==> src/rtl/pk_encode_ctrl_if.sv <==
// Output word stream from the public-key encode controller
// to the byte packer (valid/ready, head-of-buffer tags).
interface pk_encode_ctrl_if #(
  parameter int POLY_WORD_WIDTH = 96
);
  logic                       out_valid;
  logic                       out_ready;
  logic [POLY_WORD_WIDTH-1:0] out_data;
  logic                       out_is_rho;
  logic                       out_last;

  modport master (
    output out_valid,
    output out_data,
    output out_is_rho,
    output out_last,
    input  out_ready
  );

  modport slave (
    input  out_valid,
    input  out_data,
    input  out_is_rho,
    input  out_last,
    output out_ready
  );
endinterface

==> src/rtl/pk_encode_ctrl.sv <==
// Streams rho then t1 RAM words to the packer through a
// credit-limited 2-entry buffer with a bypass for in-flight data.
module pk_encode_ctrl #(
  parameter int  K               = 8,
  parameter int  N               = 256,
  parameter int  COEFF_PER_WORD  = 4,
  parameter int  WORD_WIDTH      = 64,
  parameter int  POLY_WORD_WIDTH = 96,
  parameter int  RHO_WORDS       = 4,
  localparam int T1_WORDS        = K * N / COEFF_PER_WORD,
  localparam int T1_ADDR_WIDTH   = $clog2(T1_WORDS),
  localparam int RHO_ADDR_WIDTH  = $clog2(RHO_WORDS)
) (
  input  logic                       clk,
  input  logic                       rst,
  input  logic                       start,
  input  logic                       abort,
  output logic                       busy,
  output logic                       done,
  output logic                       rho_en,
  output logic [RHO_ADDR_WIDTH-1:0]  rho_addr,
  input  logic [WORD_WIDTH-1:0]      rho_dout,
  output logic                       t1_en,
  output logic [T1_ADDR_WIDTH-1:0]   t1_addr,
  input  logic [POLY_WORD_WIDTH-1:0] t1_dout,
  pk_encode_ctrl_if.master           out
);

  localparam logic [RHO_ADDR_WIDTH-1:0] RHO_LAST =
    RHO_ADDR_WIDTH'(RHO_WORDS - 1);
  localparam logic [T1_ADDR_WIDTH-1:0] T1_LAST =
    T1_ADDR_WIDTH'(T1_WORDS - 1);

  typedef enum logic [1:0] {
    S_IDLE,
    S_RHO,
    S_T1,
    S_DRAIN
  } state_t;

  state_t state_q, state_d;

  logic [RHO_ADDR_WIDTH-1:0] rho_cnt_q;
  logic [T1_ADDR_WIDTH-1:0]  t1_cnt_q;

  logic infl_q;
  logic infl_rho_q;
  logic infl_last_q;

  logic [POLY_WORD_WIDTH-1:0] buf_data_q [2];
  logic                       buf_rho_q  [2];
  logic                       buf_last_q [2];
  logic                       rd_ptr_q;
  logic                       wr_ptr_q;
  logic [1:0]                 cnt_q;

  logic                       active;
  logic                       kill;
  logic                       buf_nonempty;
  logic                       valid;
  logic                       pop;
  logic                       pop_buf;
  logic                       push;
  logic [2:0]                 occ_next;
  logic                       credit;
  logic                       last_issue;
  logic [POLY_WORD_WIDTH-1:0] in_data;
  logic [POLY_WORD_WIDTH-1:0] head_data;
  logic                       head_rho;
  logic                       head_last;

  // Credit, handshake and read-issue decode.
  always_comb begin
    active       = (state_q != S_IDLE);
    kill         = abort && active;
    buf_nonempty = (cnt_q != 2'd0);
    valid        = buf_nonempty || infl_q;
    pop          = valid && out.out_ready;
    pop_buf      = pop && buf_nonempty;
    push         = infl_q && !(pop && !buf_nonempty) && !kill;
    occ_next     = 3'(cnt_q) + 3'(infl_q) - 3'(pop);
    credit       = (occ_next < 3'd2);
    rho_en       = (state_q == S_RHO) && credit && !kill;
    t1_en        = (state_q == S_T1) && credit && !kill;
    rho_addr     = rho_cnt_q;
    t1_addr      = t1_cnt_q;
    last_issue   = t1_en && (t1_cnt_q == T1_LAST);
    busy         = active;
  end

  // Head of stream: buffer entry, else the word landing now.
  always_comb begin
    in_data = infl_rho_q ? POLY_WORD_WIDTH'(rho_dout)
                         : t1_dout;
    if (buf_nonempty) begin
      head_data = buf_data_q[rd_ptr_q];
      head_rho  = buf_rho_q[rd_ptr_q];
      head_last = buf_last_q[rd_ptr_q];
    end else begin
      head_data = in_data;
      head_rho  = infl_rho_q;
      head_last = infl_last_q;
    end
    out.out_valid  = valid;
    out.out_data   = valid ? head_data : '0;
    out.out_is_rho = valid && head_rho;
    out.out_last   = valid && head_last;
  end

  // Next-state and done decode; abort overrides everything.
  always_comb begin
    state_d = state_q;
    done    = 1'b0;
    if (kill) begin
      state_d = S_IDLE;
    end else begin
      unique case (state_q)
        S_IDLE: begin
          if (start) state_d = S_RHO;
        end
        S_RHO: begin
          if (rho_en && rho_cnt_q == RHO_LAST)
            state_d = S_T1;
        end
        S_T1: begin
          if (last_issue) state_d = S_DRAIN;
        end
        S_DRAIN: begin
          if (!buf_nonempty && !infl_q) begin
            done    = 1'b1;
            state_d = S_IDLE;
          end
        end
        default: state_d = S_IDLE;
      endcase
    end
  end

  // State register.
  always_ff @(posedge clk or posedge rst) begin
    if (rst) state_q <= S_IDLE;
    else     state_q <= state_d;
  end

  // Read address counters, wrapping back to 0 after the last word.
  always_ff @(posedge clk or posedge rst) begin
    if (rst) begin
      rho_cnt_q <= '0;
      t1_cnt_q  <= '0;
    end else if (kill) begin
      rho_cnt_q <= '0;
      t1_cnt_q  <= '0;
    end else begin
      if (rho_en) begin
        if (rho_cnt_q == RHO_LAST) rho_cnt_q <= '0;
        else rho_cnt_q <= rho_cnt_q + RHO_ADDR_WIDTH'(1);
      end
      if (t1_en) begin
        if (t1_cnt_q == T1_LAST) t1_cnt_q <= '0;
        else t1_cnt_q <= t1_cnt_q + T1_ADDR_WIDTH'(1);
      end
    end
  end

  // In-flight read tracking; tags travel with the RAM latency.
  always_ff @(posedge clk or posedge rst) begin
    if (rst) begin
      infl_q      <= 1'b0;
      infl_rho_q  <= 1'b0;
      infl_last_q <= 1'b0;
    end else if (kill) begin
      infl_q      <= 1'b0;
      infl_rho_q  <= 1'b0;
      infl_last_q <= 1'b0;
    end else begin
      infl_q      <= rho_en || t1_en;
      infl_rho_q  <= rho_en;
      infl_last_q <= last_issue;
    end
  end

  // Buffer pointers and occupancy.
  always_ff @(posedge clk or posedge rst) begin
    if (rst) begin
      rd_ptr_q <= 1'b0;
      wr_ptr_q <= 1'b0;
      cnt_q    <= 2'd0;
    end else if (kill) begin
      rd_ptr_q <= 1'b0;
      wr_ptr_q <= 1'b0;
      cnt_q    <= 2'd0;
    end else begin
      if (pop_buf) rd_ptr_q <= ~rd_ptr_q;
      if (push)    wr_ptr_q <= ~wr_ptr_q;
      cnt_q <= cnt_q + 2'(push) - 2'(pop_buf);
    end
  end

  // Buffer storage; contents are masked by valid so need no reset.
  always_ff @(posedge clk) begin
    if (push) begin
      buf_data_q[wr_ptr_q] <= in_data;
      buf_rho_q[wr_ptr_q]  <= infl_rho_q;
      buf_last_q[wr_ptr_q] <= infl_last_q;
    end
  end

endmodule

==> src/flat_wrapper.sv <==
// flat-port wrapper written by rule: the top's interface ports become plain ports
module pk_encode_ctrl_flat 
#(
  parameter int  K               = 8,
  parameter int  N               = 256,
  parameter int  COEFF_PER_WORD  = 4,
  parameter int  WORD_WIDTH      = 64,
  parameter int  POLY_WORD_WIDTH = 96,
  parameter int  RHO_WORDS       = 4,
  localparam int T1_WORDS        = K * N / COEFF_PER_WORD,
  localparam int T1_ADDR_WIDTH   = $clog2(T1_WORDS),
  localparam int RHO_ADDR_WIDTH  = $clog2(RHO_WORDS)
)
  (clk, rst, start, abort, busy, done, rho_en, rho_addr, rho_dout, t1_en, t1_addr, t1_dout, out_out_valid, out_out_data, out_out_is_rho, out_out_last, out_out_ready);
  pk_encode_ctrl_if #(.POLY_WORD_WIDTH(POLY_WORD_WIDTH)) out_i ();
  input  logic clk;
  input  logic rst;
  input  logic start;
  input  logic abort;
  output logic busy;
  output logic done;
  output logic rho_en;
  output logic [RHO_ADDR_WIDTH-1:0] rho_addr;
  input  logic [WORD_WIDTH-1:0] rho_dout;
  output logic t1_en;
  output logic [T1_ADDR_WIDTH-1:0] t1_addr;
  input  logic [POLY_WORD_WIDTH-1:0] t1_dout;
  output wire logic [$bits(out_i.out_valid)-1:0] out_out_valid;
  output wire logic [$bits(out_i.out_data)-1:0] out_out_data;
  output wire logic [$bits(out_i.out_is_rho)-1:0] out_out_is_rho;
  output wire logic [$bits(out_i.out_last)-1:0] out_out_last;
  input wire logic [$bits(out_i.out_ready)-1:0] out_out_ready;
  assign out_out_valid = out_i.out_valid;
  assign out_out_data = out_i.out_data;
  assign out_out_is_rho = out_i.out_is_rho;
  assign out_out_last = out_i.out_last;
  assign out_i.out_ready = out_out_ready;
  pk_encode_ctrl #(.K(K), .N(N), .COEFF_PER_WORD(COEFF_PER_WORD), .WORD_WIDTH(WORD_WIDTH), .POLY_WORD_WIDTH(POLY_WORD_WIDTH), .RHO_WORDS(RHO_WORDS)) u_core (.clk(clk), .rst(rst), .start(start), .abort(abort), .busy(busy), .done(done), .rho_en(rho_en), .rho_addr(rho_addr), .rho_dout(rho_dout), .t1_en(t1_en), .t1_addr(t1_addr), .t1_dout(t1_dout), .out(out_i));
endmodule
==> config.mk <==
export PLATFORM = asap7
export DESIGN_NAME = pk_encode_ctrl_flat
export DESIGN_NICKNAME = d
export VERILOG_FILES = /design/src/rtl/pk_encode_ctrl_if.sv /design/src/rtl/pk_encode_ctrl.sv /design/src/flat_wrapper.sv
export SDC_FILE = /design/constraint.sdc
export NUM_CORES = 1
export LEC_CHECK = 0
export ABC_AREA = 1
export CELL_PAD_IN_SITES_DETAIL_PLACEMENT = 2
export CELL_PAD_IN_SITES_GLOBAL_PLACEMENT = 2
export CORE_ASPECT_RATIO = 1.1
export CORE_UTILIZATION = 40
export CORNER = TC
export DETAILED_ROUTE_END_ITERATION = 12
export DONT_BUFFER_PORTS = 1
export PLACE_DENSITY_LB_ADDON = 0.25
export SLEW_MARGIN = 10
export SYNTH_ARGS = -nofsm -noshare
export SYNTH_HDL_FRONTEND = slang
export SYNTH_SLANG_ARGS = --single-unit
==> constraint.sdc <==
# times in ps, capacitances in fF
create_clock -name clk -period 360 [get_ports clk]
set_input_delay 72 -clock clk [delete_from_list [all_inputs] [get_ports clk]]
set_output_delay 72 -clock clk [all_outputs]
set_load 2 [all_outputs]
[Word level (Yosys, flattened, before mapping)]
Memories as Yosys holds them, arrays and structs flattened.
Index checks and enable logic that the tools add are counted.
Storage, ports and cells
  flip-flop bits (word level): 20
  RAM bits: 196
  memories kept: 3
  bits in read-only memories: 0
  output and inout bits: 114
  bits in latches: 0
  input port bits: 165
Cells by class
  mux-type cells: 30
  multiply operators: 0
  $add $sub $neg: 6
  reduce and logical (&&, ||, !) cells: 29
  divide/modulo/power cells: 0
  magnitude comparators: 1
  shifts and indexed selects: 0
  bitwise operators: 2
  eq/ne operators: 9
Memories
  u_core.buf_data_q: words 2, width 96, read ports 1, clocked after Yosys merged registers in 0, write ports 1, RTL line pk_encode_ctrl.sv:50  | logic [POLY_WORD_WIDTH-1:0] buf_data_q [2];
  u_core.buf_last_q: words 2, width 1, read ports 1, clocked after Yosys merged registers in 0, write ports 1, RTL line pk_encode_ctrl.sv:52  | logic buf_last_q [2];
  u_core.buf_rho_q: words 2, width 1, read ports 1, clocked after Yosys merged registers in 0, write ports 1, RTL line pk_encode_ctrl.sv:51  | logic buf_rho_q [2];
Operators by type and width (count)
  $mux W96: 3
  $mux W9: 3
  $mux W2: 9
  $logic_and A1 B1 Y1: 15
  $mux W1: 14
  $reduce_bool A2 Y1: 6
  $add A9 B1 Y9 const B: 1
  $eq A9 B9 Y1 const B: 1
  $pmux W2 S4: 1
  $eq A2 B2 Y1 const B: 3
  $ne A3 B1 Y1 const B: 2
  $ne A3 B2 Y1 const B: 2
  $logic_not A1 Y1: 4
  $reduce_and A4 Y1: 1
  $add A2 B1 Y3: 1
  $lt A3 B2 Y1 const B: 1
  $sub A3 B1 Y3: 1
  $add A2 B1 Y2: 1
  $add A2 B1 Y2 const B: 1
  $eq A2 B1 Y1 const B: 1
  $logic_not A2 Y1: 1
  $logic_or A1 B1 Y1: 2
  $not A1 Y1: 2
  $sub A2 B1 Y2: 1

[Depth between registers and ports, before layout]
  depth in word-level cells: 11
  mapped depth: 8

[Worst setup path before layout]
No wires, ideal clock.
  path kind: register to output
  from: register u_core.cnt_q[0]
  to: output out_out_data[75]
  data arrival time: 260.1 ps
  path buffers: 3
  slack: 27.9 ps
  stages on the path, launching flop included: 7
  path through: DFFASRHQNx1 -> NAND2x1 -> BUFx2 -> NOR2x1 -> BUFx2 -> BUFx2 -> AO32x1
On the way
  cells in the longest elaborated chain, start to end: 3
Ends and longest elaborated chain
  start: declaration: RTL line pk_encode_ctrl.sv:55  | logic [1:0] cnt_q;
  start signal: assignment: RTL line pk_encode_ctrl.sv:195  | cnt_q <= cnt_q + 2'(push) - 2'(pop_buf);
  $reduce_bool A2 Y1 *: RTL line pk_encode_ctrl.sv:76  | buf_nonempty = (cnt_q != 2'd0);
  $mux W96 / $logic_or A1 B1 Y1 (equally long branches): RTL line pk_encode_ctrl.sv:95, pk_encode_ctrl.sv:77
  $mux W96 *: RTL line pk_encode_ctrl.sv:105  | out.out_data = valid ? head_data : '0;
  end: declaration: RTL line flat_wrapper.sv:29  | output wire logic [$bits(out_i.out_data)-1:0] out_out_data;
Every way passes the cells marked *; elsewhere a longest branch is shown, timed or not.

[Worst setup path after layout]
  from: register u_core.infl_rho_q
  to: output out_out_data[36]
On the way
  cells in the longest elaborated chain, start to end: 3
Ends and longest elaborated chain
  start: declaration: RTL line pk_encode_ctrl.sv:47  | logic infl_rho_q;
  start signal: assignment: RTL line pk_encode_ctrl.sv:177  | infl_rho_q <= rho_en;
  $mux W96: RTL line pk_encode_ctrl.sv:93  | in_data = infl_rho_q ? POLY_WORD_WIDTH'(rho_dout)
  $mux W96: RTL line pk_encode_ctrl.sv:95  | if (buf_nonempty) begin
  $mux W96: RTL line pk_encode_ctrl.sv:105
Every way passes these cells.

==> results.toml <==
[status]
status = "finished, violations left"
failed_checks = "negative setup slack"

[worst_setup_path]
critical_path_class = "reg2out"
critPathMaxFanout = 26
critPathLaunchType = "flop"
critical_path_required_ps = 288
timing.critical_path.arrival_ps = 329
worst_setup_path_end_kind = "output port"

[sta]
maxSlewHeadroom_pct = 44.3
layout_worst_path_cycle_share_pct = 111
tightest_hold_margin_ps = 7.11
grt_setup_unrepaired = "true"
hold_viol = 0
final-setup-viol-count = 106
max_clock_freq_mhz = 2490
worst_clock_skew_ps = 7.66
worst_slack_ps = -40.9
min_period_ps = 401
maxSlewViolCount = 0
tightestPinTransition_ps = 178
finalSetupTns_ps = -3395

[floorplan]
num_io_pins = 279
fp.dieArea_um2 = 485
start_util_pct = 40.6
die_h_um = 23.0
num_rows = 77
die-width_um = 21.1
core_um2 = 395

[detailed_routing]
remaining_drc_errors = 0
drt-pass1-iter-count = 4
routed_m3_length_um = 2270
route.layer.m2.wl_um = 1840
drt-total-wl_um = 4800
via_count = 12400
drt-vias-per-instance = 7.82
antenna_violating_nets_post_route = 0
detailedRoute.firstIterationViolations = 196
wire_length_per_cell_um = 3.02
route.m4.wl_um = 500

[yosys]
postSynthRegisterBits = 216
syn-cell-area_um2 = 160
syn-instance-count = 1280
postSynth.topFlopCell = "DFFHQNx1_ASAP7_75t_R"
synth_area_leader_cell = "DFFHQNx1_ASAP7_75t_R"
synth_seq_area_share_pct = 40.4
synthDominantCellAreaShare_pct = 35.7
synth.most_common_cell = "AO21x1_ASAP7_75t_R"
netlist-cell-type-count = 26
area_contributors_post_synth = "DFFHQNx1_ASAP7_75t_R (36%), AO21x1_ASAP7_75t_R (14%), NOR2x1_ASAP7_75t_R (12%), NAND2x1_ASAP7_75t_R (11%), AO32x1_ASAP7_75t_R (7.1%)"
synth_common_cells = "AO21x1_ASAP7_75t_R (258), NOR2x1_ASAP7_75t_R (225), NAND2x1_ASAP7_75t_R (208), DFFHQNx1_ASAP7_75t_R (196), AND2x2_ASAP7_75t_R (101)"
synth-async-reset-ratio_pct = 9.26
avgSynthCellArea_um2 = 0.125
synthesis.yosys.warnings = 1

[run]
cap_violations = 0

[pwr]
leakage_nw = 169
vdd.ir_drop.worst_mv = 6.50
fin_total_pwr_mw = 4.28
cellPowerDensity_mw_per_mm2 = 22400

[clock_network]
tritoncts_clock_tree = "built"
tritoncts.num_buffers = 27
cts_root_buf = "BUFx4_ASAP7_75t_R"
insertion_delay_ps = 101
clockBufferDepth = 3
cts_htree_levels = 1
clkTransAtPathRegs_ps = 16
clock_sink_count = 216

[grt]
grt_util_all_layers_pct = 11.1
grt_pass1_wl_um = 6790
grt_max_degree = 82
grt_remaining_overflow = 0
grt_pass1_vias = 11700

[min_path]
worst_hold_path_type = "in2reg"

[final_layout]
final_core_util_pct = 48.3
area_grow_syn2layout_pct = 19.0
final_design_area_no_fill_um2 = 191
fill_cell_count = 2519
drive_above_1_share_pct = 27.2
diodes = 0
finalNonFillerCells = 1591
finalNetCount = 1581

[placement]
port_buffers = 0
finalWeightedCongestion = 0.543
number_of_cells_in_the_design_after_placement = 1381
pre_cts_ws_ps = 20.2
hpwl_um = 2620
placed_area_um2 = 162
==> power breakdown <==
part	switching, mW	leakage [nW]	internal [mW]
Clock	0.270	10.8	0.415
Sequential	0.287	47.7	1.30
Combinational	1.02	110	0.989
Total	1.57	169	2.71
==> worst max-delay path, stage by stage, from the launching register on <==
cell                     delay (ps)
DFFASRHQNx1_ASAP7_75t_R          72
BUFx6f_ASAP7_75t_R               33
BUFx12f_ASAP7_75t_R              26
AND2x2_ASAP7_75t_R               25
AO21x1_ASAP7_75t_R               26
AO32x1_ASAP7_75t_R               41
==> sequential cells by signal, indices dropped and copies added (netlist names) <==
signal              count
u_core.state_q          2
u_core.wr_ptr_q         1
u_core.rho_addr         2
u_core.infl_q           1
u_core.buf_last_q       2
u_core.buf_data_q     192
u_core.rd_ptr_q         1
u_core.infl_last_q      1
u_core.buf_rho_q        2
u_core.t1_addr          9
u_core.infl_rho_q       1
u_core.cnt_q            2
==> cell families (layout without fill, tap and decap cells) <==
logic type	Yosys count	after routing	share of synthesized area, %
compound gates	386	386	23.3
xor+xnor	2	2	0.200
buf+inv	128	266	5.90
flops	216	216	40.4
other cells	1	20	0.0273
simple gates	547	547	30.2
==> metal layers <==
metal | share of wire (%) | track usage (%)
M7 | 0 | 0
M4 | 10 | 4.03
M2 | 38 | 25.3
M3 | 47 | 21.9
M5 | 3.8 | 2.92
M6 | 0 | 0
==> path summary, 6_finish.rpt <==
kind / from / endpoint / slack (ps) / cells past startpoint
max in group asynchronous: rst / u_core.infl_last_q$_DFF_PP0_ / 312 / 2
worst min-delay path: start / u_core.state_q[1]$_DFFE_PP0P_ / 7 / 4
worst max-delay path: u_core.infl_rho_q$_DFF_PP0_ / out_out_data[36] / -41 / 5
min in group asynchronous: rst / u_core.t1_addr[5]$_DFFE_PP0P_ / 12 / 2
worst min register to register: u_core.buf_data_q[0][8]$_DFFE_PP_ / u_core.buf_data_q[0][8]$_DFFE_PP_ / 73 / 2
worst max register to register: u_core.cnt_q[1]$_DFF_PP0_ / u_core.buf_data_q[0][72]$_DFFE_PP_ / -2 / 9
==> placed cells by master (no fill, tap or decap), types with 13 or more instances in the layout <==
cell type	count
AO21x1_ASAP7_75t_R	250
NOR2x1_ASAP7_75t_R	220
NAND2x1_ASAP7_75t_R	203
DFFHQNx1_ASAP7_75t_R	196
AO32x1_ASAP7_75t_R	98
BUFx2_ASAP7_75t_R	97
AND2x2_ASAP7_75t_R	80
BUFx3_ASAP7_75t_R	41
BUFx8_ASAP7_75t_R	28
INVx1_ASAP7_75t_R	21
AND2x4_ASAP7_75t_R	21
BUFx12f_ASAP7_75t_R	21
DFFASRHQNx1_ASAP7_75t_R	20
TIEHIx1_ASAP7_75t_R	20
BUFx6f_ASAP7_75t_R	19
AO21x2_ASAP7_75t_R	18
BUFx10_ASAP7_75t_R	13
==> final cells by class <==
class	instances	area (um^2)	share of cell area [%]
Tie cell	20	0.875	0.459
Clock buffer	49	7.87	4.13
Clock inverter	1	0.0729	0.0382
Inverter	26	1.31	0.688
Timing Repair Buffer	190	23.3	12.2
Tap cell	154	4.49	2.35
Multi-Input combinational cell	935	88.1	46.2
Sequential cell	216	64.7	33.9
==> what timing repair did <==
item / in CTS / in global routing
gates cloned: 19 / 5
endpoints found under the hold margin: 193 / 3
resized for setup: 70 / 58
pin swaps: 78 / 79
setup endpoints to repair: 102 / 102
hold buffers: 90 / 2
setup buffers: 26 / 18
(Power assumes the default switching activity.)
